--- src/rtl/matmul_job_seq_pkg.sv ---
// Shared definitions for the matmul job sequencer: FSM encoding and the
// word layout of a job descriptor in memory.
package matmul_job_seq_pkg;

  // state       | meaning
  // ST_IDLE     | waiting for start
  // ST_FETCH    | reading the ten descriptor words, capturing one cycle behind
  // ST_CHECK    | deciding between launch and skip on the ctrl word
  // ST_LAUNCH   | mm_go pulse
  // ST_WAIT_RET | waiting for the engine's mm_ret
  // ST_WRBACK   | writing ctrl back with the done bit set
  // ST_GUARD    | two quiet cycles so the engine can re-arm
  // ST_NEXT     | advance to the next descriptor or finish
  // ST_FIN      | done pulse, then back to idle
  typedef enum logic [3:0] {
    ST_IDLE     = 4'd0,
    ST_FETCH    = 4'd1,
    ST_CHECK    = 4'd2,
    ST_LAUNCH   = 4'd3,
    ST_WAIT_RET = 4'd4,
    ST_WRBACK   = 4'd5,
    ST_GUARD    = 4'd6,
    ST_NEXT     = 4'd7,
    ST_FIN      = 4'd8
  } seq_state_t;

  // Word offsets inside a descriptor.
  localparam logic [3:0] DESC_CTRL    = 4'd0;
  localparam logic [3:0] DESC_ABASE   = 4'd1;
  localparam logic [3:0] DESC_ACOLS   = 4'd2;
  localparam logic [3:0] DESC_AROWS   = 4'd3;
  localparam logic [3:0] DESC_ASTRIDE = 4'd4;
  localparam logic [3:0] DESC_BBASE   = 4'd5;
  localparam logic [3:0] DESC_BCOLS   = 4'd6;
  localparam logic [3:0] DESC_BSTRIDE = 4'd7;
  localparam logic [3:0] DESC_CBASE   = 4'd8;
  localparam logic [3:0] DESC_CSTRIDE = 4'd9;
  localparam logic [3:0] DESC_WORDS   = 4'd10;

  // Bit positions inside the ctrl word.
  localparam int CTRL_VALID = 0;
  localparam int CTRL_LAST  = 1;
  localparam int CTRL_DONE  = 2;

  // Guard timer load value: counts down to 0, giving two GUARD cycles.
  localparam logic [1:0] GUARD_LOAD = 2'd1;

endpackage

--- src/rtl/matmul_job_seq_if.sv ---
// Memory port and engine configuration/handshake bundle of the sequencer.
interface matmul_job_seq_if #(
  parameter int MEM_AW   = 16,
  parameter int MEM_DW   = 32,
  parameter int DIM_BITS = 16
);
  logic [MEM_AW-1:0]   mem_addr;
  logic                mem_req;
  logic                mem_write;
  logic [MEM_DW-1:0]   mem_wdata;
  logic [MEM_DW-1:0]   mem_rdata;

  logic [MEM_AW-1:0]   mm_aBASE;
  logic [MEM_AW-1:0]   mm_bBASE;
  logic [MEM_AW-1:0]   mm_cBASE;
  logic [DIM_BITS-1:0] mm_aCOLS;
  logic [DIM_BITS-1:0] mm_aROWS;
  logic [DIM_BITS-1:0] mm_aSTRIDE;
  logic [DIM_BITS-1:0] mm_bCOLS;
  logic [DIM_BITS-1:0] mm_bSTRIDE;
  logic [DIM_BITS-1:0] mm_cSTRIDE;
  logic                mm_go;
  logic                mm_ret;

  modport master (
    output mem_addr, mem_req, mem_write, mem_wdata,
    input  mem_rdata,
    output mm_aBASE, mm_bBASE, mm_cBASE,
    output mm_aCOLS, mm_aROWS, mm_aSTRIDE, mm_bCOLS, mm_bSTRIDE, mm_cSTRIDE,
    output mm_go,
    input  mm_ret
  );

  modport slave (
    input  mem_addr, mem_req, mem_write, mem_wdata,
    output mem_rdata,
    input  mm_aBASE, mm_bBASE, mm_cBASE,
    input  mm_aCOLS, mm_aROWS, mm_aSTRIDE, mm_bCOLS, mm_bSTRIDE, mm_cSTRIDE,
    input  mm_go,
    output mm_ret
  );
endinterface

--- src/rtl/matmul_desc_regs.sv ---
// Descriptor capture registers: each returning read word is routed by its
// word index into ctrl or one of the engine configuration registers.
module matmul_desc_regs
  import matmul_job_seq_pkg::*;
#(
  parameter int MEM_AW   = 16,
  parameter int MEM_DW   = 32,
  parameter int DIM_BITS = 16
) (
  input  logic                clk,
  input  logic                rst_n,
  input  logic                cap_en_i,
  input  logic [3:0]          cap_idx_i,
  input  logic [MEM_DW-1:0]   rdata_i,
  output logic [MEM_DW-1:0]   ctrl_o,
  output logic [MEM_AW-1:0]   a_base_o,
  output logic [DIM_BITS-1:0] a_cols_o,
  output logic [DIM_BITS-1:0] a_rows_o,
  output logic [DIM_BITS-1:0] a_stride_o,
  output logic [MEM_AW-1:0]   b_base_o,
  output logic [DIM_BITS-1:0] b_cols_o,
  output logic [DIM_BITS-1:0] b_stride_o,
  output logic [MEM_AW-1:0]   c_base_o,
  output logic [DIM_BITS-1:0] c_stride_o
);

  logic [MEM_DW-1:0]   ctrl_q;
  logic [MEM_AW-1:0]   a_base_q, b_base_q, c_base_q;
  logic [DIM_BITS-1:0] a_cols_q, a_rows_q, a_stride_q;
  logic [DIM_BITS-1:0] b_cols_q, b_stride_q, c_stride_q;

  // Capture the word named by cap_idx_i; fields keep only their low bits.
  always_ff @(posedge clk or negedge rst_n) begin
    if (!rst_n) begin
      ctrl_q     <= '0;
      a_base_q   <= '0;
      a_cols_q   <= '0;
      a_rows_q   <= '0;
      a_stride_q <= '0;
      b_base_q   <= '0;
      b_cols_q   <= '0;
      b_stride_q <= '0;
      c_base_q   <= '0;
      c_stride_q <= '0;
    end else if (cap_en_i) begin
      case (cap_idx_i)
        DESC_CTRL:    ctrl_q     <= rdata_i;
        DESC_ABASE:   a_base_q   <= rdata_i[MEM_AW-1:0];
        DESC_ACOLS:   a_cols_q   <= rdata_i[DIM_BITS-1:0];
        DESC_AROWS:   a_rows_q   <= rdata_i[DIM_BITS-1:0];
        DESC_ASTRIDE: a_stride_q <= rdata_i[DIM_BITS-1:0];
        DESC_BBASE:   b_base_q   <= rdata_i[MEM_AW-1:0];
        DESC_BCOLS:   b_cols_q   <= rdata_i[DIM_BITS-1:0];
        DESC_BSTRIDE: b_stride_q <= rdata_i[DIM_BITS-1:0];
        DESC_CBASE:   c_base_q   <= rdata_i[MEM_AW-1:0];
        DESC_CSTRIDE: c_stride_q <= rdata_i[DIM_BITS-1:0];
        default: ;
      endcase
    end
  end

  assign ctrl_o     = ctrl_q;
  assign a_base_o   = a_base_q;
  assign a_cols_o   = a_cols_q;
  assign a_rows_o   = a_rows_q;
  assign a_stride_o = a_stride_q;
  assign b_base_o   = b_base_q;
  assign b_cols_o   = b_cols_q;
  assign b_stride_o = b_stride_q;
  assign c_base_o   = c_base_q;
  assign c_stride_o = c_stride_q;

endmodule

--- src/rtl/matmul_job_seq.sv ---
// Matmul job sequencer: walks a descriptor list, loads each valid job into
// the engine, launches it, waits for completion and marks it done in memory.
// Memory and handshake outputs are registered from the next-state decode so
// they are valid for the whole cycle of the state that owns them.
module matmul_job_seq
  import matmul_job_seq_pkg::*;
#(
  parameter int DIM_BITS      = 16,
  parameter int MEM_AW        = 16,
  parameter int MEM_DW        = 32,
  parameter int DESC_STRIDE   = 16,
  parameter int MAX_JOBS_BITS = 8
) (
  input  logic                     clk,
  input  logic                     rst_n,
  input  logic                     start,
  input  logic [MEM_AW-1:0]        desc_base,
  input  logic [MAX_JOBS_BITS-1:0] desc_count,
  output logic                     busy,
  output logic                     done,
  output logic [MAX_JOBS_BITS-1:0] jobs_run,
  output logic [MAX_JOBS_BITS-1:0] jobs_skipped,
  matmul_job_seq_if.master         bus
);

  seq_state_t               state_q, state_d;
  logic [MEM_AW-1:0]        d_q, d_d;
  logic [MAX_JOBS_BITS-1:0] rem_q, rem_d;
  logic [MAX_JOBS_BITS-1:0] run_q, run_d;
  logic [MAX_JOBS_BITS-1:0] skip_q, skip_d;
  logic [3:0]               cnt_q, cnt_d;
  logic [1:0]               guard_q, guard_d;

  logic                     busy_q, busy_d;
  logic                     done_q, done_d;
  logic                     go_q, go_d;
  logic                     req_q, req_d;
  logic                     wr_q, wr_d;
  logic [MEM_AW-1:0]        addr_q, addr_d;
  logic [MEM_DW-1:0]        wdata_q, wdata_d;

  logic                     cap_en;
  logic [3:0]               cap_idx;
  logic [MEM_DW-1:0]        ctrl;

  logic [MEM_AW-1:0]        a_base, b_base, c_base;
  logic [DIM_BITS-1:0]      a_cols, a_rows, a_stride;
  logic [DIM_BITS-1:0]      b_cols, b_stride, c_stride;

  matmul_desc_regs #(
    .MEM_AW   (MEM_AW),
    .MEM_DW   (MEM_DW),
    .DIM_BITS (DIM_BITS)
  ) u_desc_regs (
    .clk        (clk),
    .rst_n      (rst_n),
    .cap_en_i   (cap_en),
    .cap_idx_i  (cap_idx),
    .rdata_i    (bus.mem_rdata),
    .ctrl_o     (ctrl),
    .a_base_o   (a_base),
    .a_cols_o   (a_cols),
    .a_rows_o   (a_rows),
    .a_stride_o (a_stride),
    .b_base_o   (b_base),
    .b_cols_o   (b_cols),
    .b_stride_o (b_stride),
    .c_base_o   (c_base),
    .c_stride_o (c_stride)
  );

  // Next-state decode plus the registered-output values for the next cycle.
  always_comb begin
    state_d = state_q;
    d_d     = d_q;
    rem_d   = rem_q;
    run_d   = run_q;
    skip_d  = skip_q;
    cnt_d   = cnt_q;
    guard_d = guard_q;
    cap_en  = 1'b0;
    cap_idx = cnt_q - 4'd1;

    case (state_q)
      ST_IDLE: begin
        if (start) begin
          d_d    = desc_base;
          rem_d  = desc_count;
          run_d  = '0;
          skip_d = '0;
          cnt_d  = '0;
          state_d = (desc_count == '0) ? ST_FIN : ST_FETCH;
        end
      end
      ST_FETCH: begin
        // Cycle k issues word k and captures word k-1 returned from the
        // previous cycle; the extra final cycle only drains word 9.
        cap_en = (cnt_q != 4'd0);
        if (cnt_q == DESC_WORDS) begin
          cnt_d   = '0;
          state_d = ST_CHECK;
        end else begin
          cnt_d = cnt_q + 4'd1;
        end
      end
      ST_CHECK: begin
        if (ctrl[CTRL_VALID]) begin
          run_d   = (&run_q) ? run_q : run_q + 1'b1;
          state_d = ST_LAUNCH;
        end else begin
          skip_d  = (&skip_q) ? skip_q : skip_q + 1'b1;
          state_d = ST_NEXT;
        end
      end
      ST_LAUNCH: begin
        // mm_ret is not looked at here, so a ret coincident with go is dropped.
        state_d = ST_WAIT_RET;
      end
      ST_WAIT_RET: begin
        if (bus.mm_ret) state_d = ST_WRBACK;
      end
      ST_WRBACK: begin
        guard_d = GUARD_LOAD;
        state_d = ST_GUARD;
      end
      ST_GUARD: begin
        if (guard_q == 2'd0) state_d = ST_NEXT;
        else                 guard_d = guard_q - 2'd1;
      end
      ST_NEXT: begin
        rem_d = rem_q - 1'b1;
        if (ctrl[CTRL_LAST] || rem_q == MAX_JOBS_BITS'(1)) begin
          state_d = ST_FIN;
        end else begin
          d_d     = d_q + MEM_AW'(DESC_STRIDE);
          cnt_d   = '0;
          state_d = ST_FETCH;
        end
      end
      ST_FIN: begin
        state_d = ST_IDLE;
      end
      default: begin
        state_d = ST_IDLE;
      end
    endcase

    busy_d  = (state_d != ST_IDLE);
    done_d  = (state_d == ST_FIN);
    go_d    = (state_d == ST_LAUNCH);
    wr_d    = (state_d == ST_WRBACK);
    req_d   = ((state_d == ST_FETCH) && (cnt_d < DESC_WORDS)) || wr_d;
    addr_d  = '0;
    wdata_d = '0;
    if (wr_d) begin
      addr_d             = d_q;
      wdata_d            = ctrl;
      wdata_d[CTRL_DONE] = 1'b1;
    end else if (req_d) begin
      addr_d = d_d + MEM_AW'(cnt_d);
    end
  end

  // State, walk bookkeeping and registered outputs.
  always_ff @(posedge clk or negedge rst_n) begin
    if (!rst_n) begin
      state_q <= ST_IDLE;
      d_q     <= '0;
      rem_q   <= '0;
      run_q   <= '0;
      skip_q  <= '0;
      cnt_q   <= '0;
      guard_q <= '0;
      busy_q  <= 1'b0;
      done_q  <= 1'b0;
      go_q    <= 1'b0;
      req_q   <= 1'b0;
      wr_q    <= 1'b0;
      addr_q  <= '0;
      wdata_q <= '0;
    end else begin
      state_q <= state_d;
      d_q     <= d_d;
      rem_q   <= rem_d;
      run_q   <= run_d;
      skip_q  <= skip_d;
      cnt_q   <= cnt_d;
      guard_q <= guard_d;
      busy_q  <= busy_d;
      done_q  <= done_d;
      go_q    <= go_d;
      req_q   <= req_d;
      wr_q    <= wr_d;
      addr_q  <= addr_d;
      wdata_q <= wdata_d;
    end
  end

  assign busy           = busy_q;
  assign done           = done_q;
  assign jobs_run       = run_q;
  assign jobs_skipped   = skip_q;

  assign bus.mem_req    = req_q;
  assign bus.mem_write  = wr_q;
  assign bus.mem_addr   = addr_q;
  assign bus.mem_wdata  = wdata_q;
  assign bus.mm_go      = go_q;

  assign bus.mm_aBASE   = a_base;
  assign bus.mm_aCOLS   = a_cols;
  assign bus.mm_aROWS   = a_rows;
  assign bus.mm_aSTRIDE = a_stride;
  assign bus.mm_bBASE   = b_base;
  assign bus.mm_bCOLS   = b_cols;
  assign bus.mm_bSTRIDE = b_stride;
  assign bus.mm_cBASE   = c_base;
  assign bus.mm_cSTRIDE = c_stride;

endmodule
--- src/flat_wrapper.sv ---
// flat-port wrapper written by rule: the top's interface ports become plain ports
module matmul_job_seq_flat import matmul_job_seq_pkg::*;
#(
  parameter int DIM_BITS      = 16,
  parameter int MEM_AW        = 16,
  parameter int MEM_DW        = 32,
  parameter int DESC_STRIDE   = 16,
  parameter int MAX_JOBS_BITS = 8
)
  (clk, rst_n, start, desc_base, desc_count, busy, done, jobs_run, jobs_skipped, bus_mem_addr, bus_mem_req, bus_mem_write, bus_mem_wdata, bus_mem_rdata, bus_mm_aBASE, bus_mm_bBASE, bus_mm_cBASE, bus_mm_aCOLS, bus_mm_aROWS, bus_mm_aSTRIDE, bus_mm_bCOLS, bus_mm_bSTRIDE, bus_mm_cSTRIDE, bus_mm_go, bus_mm_ret);
  matmul_job_seq_if #(.MEM_AW(MEM_AW), .MEM_DW(MEM_DW), .DIM_BITS(DIM_BITS)) bus_i ();
  input  logic clk;
  input  logic rst_n;
  input  logic start;
  input  logic [MEM_AW-1:0] desc_base;
  input  logic [MAX_JOBS_BITS-1:0] desc_count;
  output logic busy;
  output logic done;
  output logic [MAX_JOBS_BITS-1:0] jobs_run;
  output logic [MAX_JOBS_BITS-1:0] jobs_skipped;
  output wire logic [$bits(bus_i.mem_addr)-1:0] bus_mem_addr;
  output wire logic [$bits(bus_i.mem_req)-1:0] bus_mem_req;
  output wire logic [$bits(bus_i.mem_write)-1:0] bus_mem_write;
  output wire logic [$bits(bus_i.mem_wdata)-1:0] bus_mem_wdata;
  input wire logic [$bits(bus_i.mem_rdata)-1:0] bus_mem_rdata;
  output wire logic [$bits(bus_i.mm_aBASE)-1:0] bus_mm_aBASE;
  output wire logic [$bits(bus_i.mm_bBASE)-1:0] bus_mm_bBASE;
  output wire logic [$bits(bus_i.mm_cBASE)-1:0] bus_mm_cBASE;
  output wire logic [$bits(bus_i.mm_aCOLS)-1:0] bus_mm_aCOLS;
  output wire logic [$bits(bus_i.mm_aROWS)-1:0] bus_mm_aROWS;
  output wire logic [$bits(bus_i.mm_aSTRIDE)-1:0] bus_mm_aSTRIDE;
  output wire logic [$bits(bus_i.mm_bCOLS)-1:0] bus_mm_bCOLS;
  output wire logic [$bits(bus_i.mm_bSTRIDE)-1:0] bus_mm_bSTRIDE;
  output wire logic [$bits(bus_i.mm_cSTRIDE)-1:0] bus_mm_cSTRIDE;
  output wire logic [$bits(bus_i.mm_go)-1:0] bus_mm_go;
  input wire logic [$bits(bus_i.mm_ret)-1:0] bus_mm_ret;
  assign bus_mem_addr = bus_i.mem_addr;
  assign bus_mem_req = bus_i.mem_req;
  assign bus_mem_write = bus_i.mem_write;
  assign bus_mem_wdata = bus_i.mem_wdata;
  assign bus_i.mem_rdata = bus_mem_rdata;
  assign bus_mm_aBASE = bus_i.mm_aBASE;
  assign bus_mm_bBASE = bus_i.mm_bBASE;
  assign bus_mm_cBASE = bus_i.mm_cBASE;
  assign bus_mm_aCOLS = bus_i.mm_aCOLS;
  assign bus_mm_aROWS = bus_i.mm_aROWS;
  assign bus_mm_aSTRIDE = bus_i.mm_aSTRIDE;
  assign bus_mm_bCOLS = bus_i.mm_bCOLS;
  assign bus_mm_bSTRIDE = bus_i.mm_bSTRIDE;
  assign bus_mm_cSTRIDE = bus_i.mm_cSTRIDE;
  assign bus_mm_go = bus_i.mm_go;
  assign bus_i.mm_ret = bus_mm_ret;
  matmul_job_seq #(.DIM_BITS(DIM_BITS), .MEM_AW(MEM_AW), .MEM_DW(MEM_DW), .DESC_STRIDE(DESC_STRIDE), .MAX_JOBS_BITS(MAX_JOBS_BITS)) u_core (.clk(clk), .rst_n(rst_n), .start(start), .desc_base(desc_base), .desc_count(desc_count), .busy(busy), .done(done), .jobs_run(jobs_run), .jobs_skipped(jobs_skipped), .bus(bus_i));
endmodule
--- config.mk ---
export PLATFORM = ihp-sg13g2
export DESIGN_NAME = matmul_job_seq_flat
export DESIGN_NICKNAME = d
export VERILOG_FILES = /design/src/rtl/matmul_job_seq_pkg.sv /design/src/rtl/matmul_job_seq_if.sv /design/src/rtl/matmul_desc_regs.sv /design/src/rtl/matmul_job_seq.sv /design/src/flat_wrapper.sv
export SDC_FILE = /design/constraint.sdc
export NUM_CORES = 1
export LEC_CHECK = 0
export BUFFER_PORTS_ARGS = -buffer_cell sg13g2_buf_2
export CAP_MARGIN = 20
export CELL_PAD_IN_SITES_DETAIL_PLACEMENT = 1
export CELL_PAD_IN_SITES_GLOBAL_PLACEMENT = 1
export CORE_MARGIN = 35
export CORE_UTILIZATION = 45
export CTS_CLUSTER_SIZE = 7
export DETAILED_ROUTE_END_ITERATION = 16
export HOLD_SLACK_MARGIN = 0.08
export PLACE_DENSITY_LB_ADDON = 0.08
export SLEW_MARGIN = 25
export SYNTH_ARGS = -nofsm -noshare
export SYNTH_HDL_FRONTEND = slang
export SYNTH_SLANG_ARGS = --single-unit
--- constraint.sdc ---
create_clock -name clk -period 2.41 [get_ports clk]
set_clock_uncertainty 0.05 [all_clocks]
set_input_delay 0.6025 -clock clk [delete_from_list [all_inputs] [get_ports clk]]
set_output_delay 0.6025 -clock clk [all_outputs]
set_load 0.005 [all_outputs]
* Word level (Yosys, flattened, before mapping)
Index checks and enable logic that the tools add are counted.
W data, S select, Z words.
** Storage, ports and cells
- Register bits :: 279
- Logic and storage cells :: 119
- Output and inout bits :: 213
- Input port bits :: 60
** Operators by class
- Mux-type cells :: 30
- Add/sub/neg operators :: 8
- Reductions and logical operators :: 28
- Equality and inequality tests :: 28
- Magnitude comparators :: 1
** Operator list (count)
- $mux W16 :: 4
- $mux W8 :: 6
- $pmux W8 S2 :: 3
- $eq A4 B3 Y1 const B :: 9
- $mux W4 :: 9
- $mux W32 :: 1
- $pmux W16 S2 :: 1
- $pmux W4 S8 :: 1
- $reduce_and A2 Y1 :: 12
- $eq A4 B2 Y1 const B :: 5
- $add A16 B4 Y16 :: 1
- $add A16 B5 Y16 const B :: 1
- $add A8 B1 Y8 const B :: 2
- $eq A4 B4 Y1 const B :: 4
- $reduce_and A8 Y1 :: 2
- $eq A4 B1 Y1 const B :: 3
- $ne A2 B2 Y1 const B :: 6
- $pmux W4 S3 :: 1
- $eq A8 B1 Y1 const B :: 1
- $logic_not A4 Y1 :: 2
- $logic_not A8 Y1 :: 1
- $reduce_and A4 Y1 :: 2
- $reduce_bool A4 Y1 :: 2
- $sub A8 B1 Y8 const B :: 1
- other kinds (12) :: 15

* Logic depth before layout (Yosys ltp)
Gate-level depths: netlist (run 1).
- Depth in word-level cells :: 9
- Gate-level depth with buffers :: 15
- Gate-level depth less buffers :: 10

* Cells and area by module
From an unflattened synthesis (run 1), not the netlist that was laid out.
** Unflattened totals
- Cell total of the unflattened synthesis :: 1009
- Area total of the unflattened synthesis :: 22329.4 µm²
** Modules (own cells, without submodules)
- matmul_desc_regs :: cells an instance 408, times used 1, area each 12492.1 µm²
- matmul_job_seq :: cells an instance 601, times used 1, area each 9837.3 µm²

* Worst setup path after synthesis (run 1)
OpenSTA, ideal clock, no wires.
- Path kind :: input port to flip-flop
- Start :: input port start
- End :: register u_core.addr_q[9] (netlist: u_core.bus.mem_addr[9])
- Setup slack :: 0.241 ns
- Stages :: 11
- Arrival :: 1.987 ns
- Data required time :: 2.228 ns
- Cell sequence :: buf_1 and2_1 buf_8 mux2_2 or2_1 a221oi_1 a221oi_1 o21ai_1 buf_4 nand2b_1 nand4_1
** RTL lines
- from (decl) :: RTL line flat_wrapper.sv:14 : input logic start;
- $mux W16 :: RTL line matmul_job_seq.sv:86 : if (start) begin
- $pmux W16 S2 :: RTL line matmul_job_seq.sv:84 : case (state_q)
- via u_core.d_d[0] :: RTL line matmul_job_seq.sv:27 : logic [MEM_AW-1:0] d_q, d_d;
- $add A16 B4 Y16 :: RTL line matmul_job_seq.sv:160 : addr_d = d_d + MEM_AW'(cnt_d);
- $mux W16 :: RTL line matmul_job_seq.sv:159 : end else if (req_d) begin
- $mux W16 :: RTL line matmul_job_seq.sv:155 : if (wr_d) begin
- via u_core.addr_d[9] :: RTL line matmul_job_seq.sv:39 : logic [MEM_AW-1:0] addr_q, addr_d;
- to (signal assigned) :: RTL line matmul_job_seq.sv:194 : addr_q <= addr_d;
- to (decl) :: RTL line matmul_job_seq.sv:39
The timed path passes the listed nets, and every way through them passes these cells.
A chain may end at the register's enable or synchronous reset.

* Worst setup path after layout (run 1)
- Start :: register u_core.state_q[1]
- End :: register u_core.addr_q[15] (netlist: u_core.bus.mem_addr[15])
** On the way
- Cells in the longest elaborated chain, start to end :: 7
** RTL lines
- from (decl) :: RTL line matmul_job_seq.sv:26 : seq_state_t state_q, state_d;
- from (signal assigned) :: RTL line matmul_job_seq.sv:182 : state_q <= state_d;
- parallel branches: the longest is 6 deep, another holds $add A16 B4 Y16
- $mux W16 * :: RTL line matmul_job_seq.sv:155
- via u_core.addr_d[15] :: RTL line matmul_job_seq.sv:39
Mark *: on every way through the listed nets, which the timed path passes.

==> results of run 1 <==
sequential cells by signal, indices dropped and copies added, names as in the netlist, 8 cells and up:
name	flops
u_core.bus.mem_addr	16
u_core.bus.mem_wdata	32
u_core.d_q	16
u_core.jobs_run	8
u_core.jobs_skipped	8
u_core.rem_q	8
u_core.u_desc_regs.a_base_o	16
u_core.u_desc_regs.a_cols_o	16
u_core.u_desc_regs.a_rows_o	16
u_core.u_desc_regs.a_stride_o	16
u_core.u_desc_regs.b_base_o	16
u_core.u_desc_regs.b_cols_o	16
u_core.u_desc_regs.b_stride_o	16
u_core.u_desc_regs.c_base_o	16
u_core.u_desc_regs.c_stride_o	16
u_core.u_desc_regs.ctrl_o	31
report_power, final:
| group | total (mW) | internal, mW | switching, mW |
|---|---|---|---|
| registers | 9.57 | 8.80 | 0.764 |
| logic | 3.96 | 2.01 | 1.95 |
| clock network | 4.07 | 2.68 | 1.39 |
| total | 17.6 | 13.5 | 4.10 |
cell type report:
class,instances,area [um2],share of cell area [%]
flip-flops and latches,276,13520,50.90
multi-input cells,594,7283,27.42
repair buffers,412,3531,13.29
clock buffers,49,2027,7.630
inverters,35,190.5,0.7172
clock inverters,1,10.89,0.04098
placed cells by master, fill, tap and decap left out, types with 10 or more instances in the layout:
cell type / netlist / final
a21oi_1: 30 / 30
a221oi_1: 13 / 13
a22oi_1: 14 / 14
and2_1: 48 / 48
buf_1: 73 / 130
buf_16: 1 / 40
buf_2: 6 / 280
buf_8: 3 / 11
dfrbpq_1: 276 / 276
inv_1: 35 / 35
mux2_1: 179 / 179
nand2_1: 55 / 55
nand2b_1: 17 / 17
nand3_1: 35 / 35
nand4_1: 11 / 11
nor2_1: 30 / 30
nor2b_1: 11 / 10
nor3_1: 16 / 16
o21ai_1: 65 / 65
per-layer routing:
metal   part of all wire [%]  track usage (%)  wire length, um
Metal5                     0                0                0
Metal4                  0.47                0              253
Metal3                    48            14.02            25700
Metal2                    52            18.55            27720
cell families after synthesis:
kind of cell,synth area share [%]
DFF,62.09
and+or+nand+nor,11.62
muxes,15.01
AOI/OAI and AO/OA,6.063
buffers and inverters,4.491
xor gates and xnor gates,0.7332
repair_timing:
item,4_1_cts,5_1_grt
setup buffers,0,3
resized for setup,0,2
setup endpoints to repair,0,6
worst max-delay path: stages, from the launching register on:
cell and delay (ns):
dfrbpq_1 0.25, and2_1 0.17, and2_1 0.19, o21ai_1 0.15, buf_1 0.16, o21ai_1 0.09
nor4_1 0.19, o21ai_1 0.13, buf_8 0.11, buf_1 0.12, buf_1 0.15, or2_1 0.13
nor4_2 0.08, nand3b_1 0.09
worst paths after layout:
kind	cells after the start	to	startpoint	slack [ns]
min in group asynchronous	1	u_core.bus.mem_addr[14]	rst_n	0.49
max reg2reg	13	u_core.bus.mem_addr[15]	u_core.state_q[1]	0.23
min	1	u_core.bus.mem_wdata[20]	u_core.u_desc_regs.ctrl_o[20]	0.21
max in group asynchronous	4	u_core.u_desc_regs.a_rows_o[3]	rst_n	1.12
min reg2reg	1	u_core.bus.mem_wdata[20]	u_core.u_desc_regs.ctrl_o[20]	0.21
max	13	u_core.bus.mem_addr[15]	u_core.state_q[1]	0.23
metrics by stage:
step / power [mW] / setup slack [ns] / hold slack, ns / util, %
finish: 17.59 / 0.2281 / 0.2126 / 56.08
floorplan: 11.50 / 0.2412 / 0.2045 / -
detailed placement: 13.63 / 0.07859 / 0.2113 / 51.72
global placement: 13.55 / 0.1153 / 0.2083 / 51.72
global route: 18.35 / 0.03499 / 0.2220 / 56.08
CTS: 17.73 / 0.1464 / 0.2141 / 56.02
==> out/metrics.yaml, run 1 <==
status:
  status: "finished, final reports clean"
clock_network:
  ctsHoldBuffers: 0
  cts.clk_slew.worst_paths_ns: 0.03
  root_buffer: "buf_8"
  cts_tree: "done"
  cts.path.max_buffers: 3
  clk_latency_ns: 0.31
  clock-sinks: 276
  h-tree-depth: 3
  cts_buffers: 49
layout:
  drive_gt1_share_pct: 25.38
  synthToLayoutAreaGrowth_pct: 21.98
  stdcell_area_um2: 26560
  diodes: 0
  final_nets: 1428
  fillCellCount: 2842
  fin_cells: 1367
floorplan:
  die_height_um: 290.0
  initial_utilization_pct: 45.97
  fp.dieArea_um2: 84090
  taps: 0
  core-area_um2: 47370
  rows: 57
  io_pins: 273
  die_width_um: 290.0
worst_setup_path:
  worst_ep_required_time_ns: 2.55
  worst_setup_path_start_kind: "flip-flop"
  worstSetupPathType: "flip-flop to flip-flop"
  cp.arrival_ns: 2.32
  crit_path_end_kind: "flip-flop"
  crit_fanout: 8
logic_synthesis:
  netlist_area_um2: 21780
  synth-seq-area-share_pct: 62.09
  synth_area_leader_cell: "dfrbpq_1"
  yosys_warnings: 1
  synth_seq_cells: 276
  syn_avg_cell_area_um2: 21.91
  synth_flop_cell: "dfrbpq_1"
  synthTopCellsByCount: "276 x dfrbpq_1, 179 x mux2_1, 73 x buf_1"
  synth.area.top_cells: "dfrbpq_1 62%, mux2_1 15%, o21ai_1 2.7%"
  synth_top_cell_area_share_pct: 62.09
  synth.most_common_cell: "dfrbpq_1"
  syn-num-nets: 1054
  syn_inst: 994
  synth_cell_type_count: 35
timing:
  fin_setup_tns_ns: 0
  setup_viol: 0
  relSlewSlack_pct: 83.81
  fmax_mhz: 458.3
  fin_crit_sh_pct: 90.53
  layout_min_cycle_time_ns: 2.182
  rsz0062_at_grt: "false"
  hold_viol: 0
  slew_viol_final: 0
  tightestPinTransition_ns: 0.4060
  drv_fanout: 0
job:
  max_cap_viol_count: 0
global_routing:
  antenna_found_initial: 0
  grt.total_usage_pct: 8.042
  grt-ovfl-total: 0
  grt_pass1_vias: 9467
  grt_pass1_wl_um: 76730
  grt_max_degree: 9
power:
  p_leak_nw: 1385
  powerDensity_nw_per_um2: 662.3
  peakVddDrop_mv: 6.194
placed_design:
  io_buffers: 272
  dp.cells: 1314
  gp_routability_congestion: 0.5555
  placed_area_um2: 24500
  place_hpwl_um: 42840
detailed_routing:
  drt_pass1_iterations: 4
  drc: 0
  ant_nets: 0
  post_drt_via_cell_ratio: 6.255
  wl_um: 53670
  drtIter0Drc: 291
  routed-via-count: 8551
  post_drt_wl_per_cell_um: 39.26
min_path:
  hp-class: "flip-flop to flip-flop"
(Power assumes the default switching activity.)
==> run 2: changes to the inputs <==
- CORE_UTILIZATION: 45 -> 49
- clock period: 2.41 -> 2.6 ns (I/O delays scaled with it)
==> run 2 against run 1 <==
- wire length rose by 1.3%
- final area decreased by 0.32%
- maximum frequency decreased by 6.4%
- clock power down 7.9%
- highest routed layer is now Metal5
- sequential share of layout area rose by 0.16 points
- global-route usage grew 0.69 points
- sequential power is 7.4% lower
==> out/metrics.yaml, run 2 (synthesized netlist as in run 1, its figures left out) <==
placed_design:
  place_hpwl_um: 43170  # +0.77%
  gp_routability_congestion: 0.5726  # +3.1%
  io_buffers: 272  # unchanged
  dp.cells: 1308  # -0.46%
timing:
  hold_viol: 0  # unchanged
  slew_viol_final: 0  # unchanged
  setup_viol: 0  # unchanged
  layout_min_cycle_time_ns: 2.332  # +0.1497 ns
  fin_crit_sh_pct: 89.68  # -0.86 points
  timing.hold.ws_ns: 0.2088  # -0.003773 ns
  fin_setup_tns_ns: 0  # unchanged
  fmax_mhz: 428.9  # -6.4%
  relSlewSlack_pct: 78.21  # -5.6 points
  drv_fanout: 0  # unchanged
  rsz0062_at_grt: "false"
  tightestPinTransition_ns: 0.5465  # +0.1404 ns
clock_network:
  root_buffer: "buf_8"
  h-tree-depth: 3  # unchanged
  cts.path.max_buffers: 3  # unchanged
  cts.clk_slew.worst_paths_ns: 0.03  # about the same
  clk_latency_ns: 0.31  # about the same
  clock-sinks: 276  # unchanged
  cts_resized: 0  # unchanged
  cts_buffers: 49  # unchanged
  cts_tree: "done"
worst_setup_path:
  crit_start: "u_core.state_q[1]"
  worstSetupPathType: "flip-flop to flip-flop"
  rr_worst_depth: 10  # -3
  crit_fanout: 8  # unchanged
  timing.rr.end: "u_core.bus.mem_addr[15]"
  cp.arrival_ns: 2.47  # +0.15 ns
  crit_path_end_kind: "flip-flop"
  worst_ep_required_time_ns: 2.74  # +0.19 ns
  worst_setup_path_start_kind: "flip-flop"
  ff2ff_setup_slack_ns: 0.27  # +0.04 ns
  r2r-start: "u_core.state_q[1]"
global_routing:
  antenna_found_initial: 0  # unchanged
  grt_pass1_vias: 9548  # +0.86%
  grt.total_usage_pct: 8.733  # +0.69 points
  grt_max_degree: 9  # unchanged
  grt-ovfl-total: 0  # unchanged
  grt_pass1_wl_um: 79090  # +3.1%
layout:
  fin_cells: 1360  # -0.51%
  utilization_pct: 60.44  # +4.4 points
  most-common-layout-cells: "278 x buf_2, 276 x dfrbpq_1, 179 x mux2_1, 126 x buf_1, 65 x o21ai_1"
  layout_commonest_cell: "buf_2"
  final_nets: 1421  # -0.49%
  synthToLayoutAreaGrowth_pct: 21.59
  diodes: 0  # unchanged
  largest_reg_flops: 32  # unchanged
  drive_gt1_share_pct: 25.15  # -0.24 points
detailed_routing:
  drtIter0Drc: 346  # +19%
  drc: 0  # unchanged
  ant_nets: 0  # unchanged
  post_drt_wl_per_cell_um: 39.97  # +1.8%
  post_drt_via_cell_ratio: 6.397  # +2.3%
  wl_um: 54360  # +1.3%
  routed-via-count: 8700  # +1.7%
  drt_pass1_iterations: 4  # unchanged
floorplan:
  die_height_um: 280.8  # -3.2%
  rows: 55  # -3.5%
  io_pins: 273  # unchanged
  initial_utilization_pct: 49.71  # +3.7 points
  taps: 0  # unchanged
  core-area_um2: 43810  # -7.5%
  fp.dieArea_um2: 78850  # -6.2%
  die_width_um: 280.8  # -3.2%
power:
  p_leak_nw: 1171  # -15%
  powerDensity_nw_per_um2: 616.2  # -7.0%
  peakVddDrop_mv: 14.56  # +140%
  finalPower_mw: 16.31  # -7.3%
job:
  max_cap_viol_count: 0  # unchanged
min_path:
  hp-class: "flip-flop to flip-flop"
  hold_start: "u_core.u_desc_regs.ctrl_o[11]"
  hold_depth: 1  # unchanged
  holdPathEnd: "u_core.bus.mem_wdata[11]"
status:
  status: "finished, final reports clean"
==> run 2: changes by cell type in the layout (fill, tap and decap cells not counted) <==
cell / before / now
and4_1: 0 / 1
and4_2: 1 / 0
buf_1: 130 / 126
buf_4: 0 / 1
buf_2: 280 / 278
nor2b_1: 10 / 11
nor2b_2: 1 / 0
buf_8: 11 / 9
==> run 2: routing by layer <==
metal	vias to the layer above	global-route usage [%]	wire length (um)
Metal1	4397	-	-
Metal2	4224	20.58	28160
Metal3	74	14.88	25690
Metal4	5	0	500
Metal5	-	0	12
==> run 2: report_power, final <==
group          switching (mW)  internal [mW]  total [mW]
Sequential              0.704           8.16        8.86
Combinational            1.86           1.84        3.70
Clock                    1.27           2.48        3.75
==> run 2: how the worst max path moves through the flow <==
stage,endpoint,slack [ns],cells past startpoint
final,u_core.bus.mem_addr[15],0.27,10
after global routing,u_core.bus.mem_addr[15],0.08,11
after CTS,u_core.bus.mem_addr[9],0.22,10
after detailed placement,u_core.bus.mem_addr[9],0.11,10
after global placement,u_core.bus.mem_addr[9],0.23,10
after floorplan,u_core.bus.mem_addr[9],0.38,11
==> run 2: layout make-up <==
| cell class | count | area, um2 |
|---|---|---|
| clock buffers | 49 | 2027 |
| clock inverters | 1 | 10.89 |
| flip-flops and latches | 276 | 13520 |
| multi-input cells | 594 | 7278 |
| inverters | 35 | 190.5 |
| repair buffers | 405 | 3451 |
| fillers | 2555 | 17330 |
==> run 2: stage by stage <==
| stage | setup WS, ns | area [um2] |
|---|---|---|
| 4_1_cts | 0.2237 | 26460 |
| 2_1_floorplan | 0.3837 | 21780 |
| 3_5_place_dp | 0.1098 | 24430 |
| 5_1_grt | 0.08040 | 26480 |
| 3_3_place_gp | 0.2303 | 24430 |
| 6_report | 0.2684 | 26480 |
==> run 2: worst max-delay path, cell delays in order (launching register included) <==
cell	delay [ns]
dfrbpq_1	0.26
and2_1	0.22
and2_1	0.24
nand3_1	0.28
o21ai_1	0.18
a21oi_2	0.12
nor4_2	0.27
nand4_1	0.16
buf_1	0.16
nor4_2	0.17
nand3b_1	0.10
==> run 2: what timing repair did <==
item	CTS	global route
setup buffers	0	2
endpoints found under the setup margin	0	1
hold buffers	0	0
==> run 3: changes to the inputs <==
- SYNTH_HIERARCHICAL: unset -> 1
==> run 3 against run 2 <==
- register-to-register slack better by 0.08 ns
- critical path depth is 1 lower
- power is 5.6% lower
- synthesized cell count is 1.3% higher
- utilization is 0.15 points higher
- final cell count is 1.8% higher
- worst hold slack better by 0.0057 ns
- highest routed layer is now Metal4
- critical endpoint is now u_core/bus.mem_addr[15]
- wire length is 0.68% higher
- clock power hardly changed
- flip-flop and latch count stayed put
- setup slack better by 0.081 ns
==> out/metrics.yaml, run 3 <==
global_routing:
  grt_pass1_vias: 9465  # -0.87%
  antenna_found_initial: 0  # unchanged
  grt_pass1_wl_um: 78400  # -0.87%
  grt_max_degree: 9  # unchanged
  grt-ovfl-total: 0  # unchanged
  grt.total_usage_pct: 8.630  # -0.10 points
worst_setup_path:
  crit_fanout: 8  # unchanged
  r2r-start: "u_core/rem_q[5]"
  crit_path_end_kind: "flip-flop"
  timing.rr.end: "u_core/bus.mem_addr[15]"
  worst_ep_required_time_ns: 2.74  # about the same
  rr_worst_depth: 9  # -1
  worstSetupPathType: "flip-flop to flip-flop"
  worst_setup_path_start_kind: "flip-flop"
  cp.arrival_ns: 2.39  # -0.08 ns
  ff2ff_setup_slack_ns: 0.35  # +0.08 ns
clock_network:
  cts.clk_slew.worst_paths_ns: 0.02  # about the same
  cts_tree: "done"
  ctsHoldBuffers: 0  # unchanged
  h-tree-depth: 3  # unchanged
  cts.path.max_buffers: 3  # unchanged
  cts_buffers: 49  # unchanged
  root_buffer: "buf_8"
  clk_latency_ns: 0.31  # about the same
  postCtsSetupBuffers: 0  # unchanged
  clock-sinks: 276  # unchanged
  cts_resized: 0  # unchanged
min_path:
  holdPathEnd: "u_core/bus.mem_wdata[13]"
  hold_start: "u_core/u_desc_regs/ctrl_o[13]"
  hp-class: "flip-flop to flip-flop"
  hold_depth: 1  # unchanged
placed_design:
  io_buffers: 272  # unchanged
  gp_routability_congestion: 0.5513  # -3.7%
  place_hpwl_um: 43510  # +0.79%
  dp.cells: 1334  # +2.0%
timing:
  fin_setup_tns_ns: 0  # unchanged
  fin_crit_sh_pct: 86.55  # -3.1 points
  relSlewSlack_pct: 79.67  # +1.5 points
  setup_viol: 0  # unchanged
  slew_viol_final: 0  # unchanged
  tightestPinTransition_ns: 0.5097  # -0.03681 ns
  rsz0062_at_grt: "false"
  drv_fanout: 0  # unchanged
  fmax_mhz: 444.4  # +3.6%
  hold_viol: 0  # unchanged
  layout_min_cycle_time_ns: 2.250  # -0.08131 ns
detailed_routing:
  wl_um: 54730  # +0.68%
  post_drt_wl_per_cell_um: 39.55  # -1.1%
  ant_nets: 0  # unchanged
  wl_metal2_um: 30280  # +7.5%
  routed-via-count: 8913  # +2.4%
  post_drt_via_cell_ratio: 6.440  # +0.67%
  route.metal4.wl_um: 659  # +32%
  drt_pass1_iterations: 4  # unchanged
  dr_wl_metal3_um: 23790  # -7.4%
  routed.top_layer: "Metal4"
  drc: 0  # unchanged
  drtIter0Drc: 443  # +28%
layout:
  drive_gt1_share_pct: 25.65  # +0.50 points
  fin_cells: 1384  # +1.8%
  most-common-layout-cells: "281 x buf_2, 276 x dfrbpq_1, 183 x mux2_1, 129 x buf_1, 68 x o21ai_1"
  final_nets: 1445  # +1.7%
  largest_reg_flops: 32  # unchanged
  layout_commonest_cell: "buf_2"
  synthToLayoutAreaGrowth_pct: 20.32
  diodes: 0  # unchanged
status:
  status: "finished, final reports clean"
job:
  max_cap_viol_count: 0  # unchanged
floorplan:
  die_width_um: 283.2  # +0.83%
  rows: 55  # unchanged
  core-area_um2: 44210  # +0.91%
  initial_utilization_pct: 50.36  # +0.65 points
  io_pins: 273  # unchanged
  taps: 0  # unchanged
  die_height_um: 283.2  # +0.83%
  fp.dieArea_um2: 80170  # +1.7%
logic_synthesis:
  syn_avg_cell_area_um2: 22.11  # +0.91%
  netlist_area_um2: 22260  # +2.2%
  syn_inst: 1007  # +1.3%
  syn-num-nets: 1067  # +1.2%
  yosys_warnings: 5  # +4
power:
  p_leak_nw: 1164  # -0.57%
  powerDensity_nw_per_um2: 575.1  # -6.7%
  peakVddDrop_mv: 7.325  # -50%
run 3: layout make-up:
| cell class | count | area, um2 |
|---|---|---|
| clock buffers | 49 | 2027 |
| clock inverters | 1 | 10.89 |
| fillers | 2583 | 17420 |
| inverters | 35 | 190.5 |
| multi-input cells | 612 | 7537 |
| flip-flops and latches | 276 | 13520 |
| repair buffers | 411 | 3500 |
run 3: worst max-delay path by stage:
stage | startpoint | end | slack [ns] | cells past startpoint
final | u_core/rem_q[5] | u_core/bus.mem_addr[15] | 0.35 | 9
after global routing | u_core/rem_q[5] | u_core/bus.mem_addr[15] | 0.12 | 9
after detailed placement | start | u_core/bus.mem_addr[15] | 0.13 | 10
after global placement | start | u_core/bus.mem_addr[15] | 0.22 | 10
after floorplan | start | u_core/bus.mem_addr[11] | 0.45 | 11
after CTS | u_core/rem_q[5] | u_core/bus.mem_addr[15] | 0.34 | 9
run 3: power breakdown:
part	internal, mW	total [mW]	switching (mW)
sequential	7.86	8.48	0.617
combinational	1.54	3.17	1.63
clock	2.48	3.76	1.28
total	11.9	15.4	3.52
run 3: through the flow:
step           hold slack (ns)  setup slack (ns)  cell area (um2)  utilization [%]  power (mW)
6_report                0.2145            0.3497            26790            60.59       15.41
5_1_grt                 0.2231            0.1204            26790            60.59       16.03
4_1_cts                 0.2151            0.3414            26790            60.59       15.51
3_5_place_dp            0.2100            0.1337            24750            55.98       11.73
3_3_place_gp            0.2075            0.2202            24750            55.98       11.62
2_1_floorplan           0.2041            0.4453            22260                -       10.07
run 3: worst max-delay path, cell delays in order, from the launching register on:
cell	delay [ns]
dfrbpq_1	0.22
nor4_1	0.22
nand3_1	0.33
buf_1	0.21
nand3_1	0.07
a221oi_1	0.16
nor4_2	0.29
nand4_1	0.28
or4_1	0.23
nand3_1	0.05
run 3: routing by layer:
layer | global-route usage (%) | vias up
Metal1 | - | 4487
Metal2 | 21.85 | 4324
Metal3 | 13.42 | 102
Metal4 | 0.06823 | 0
Metal5 | 0 | -
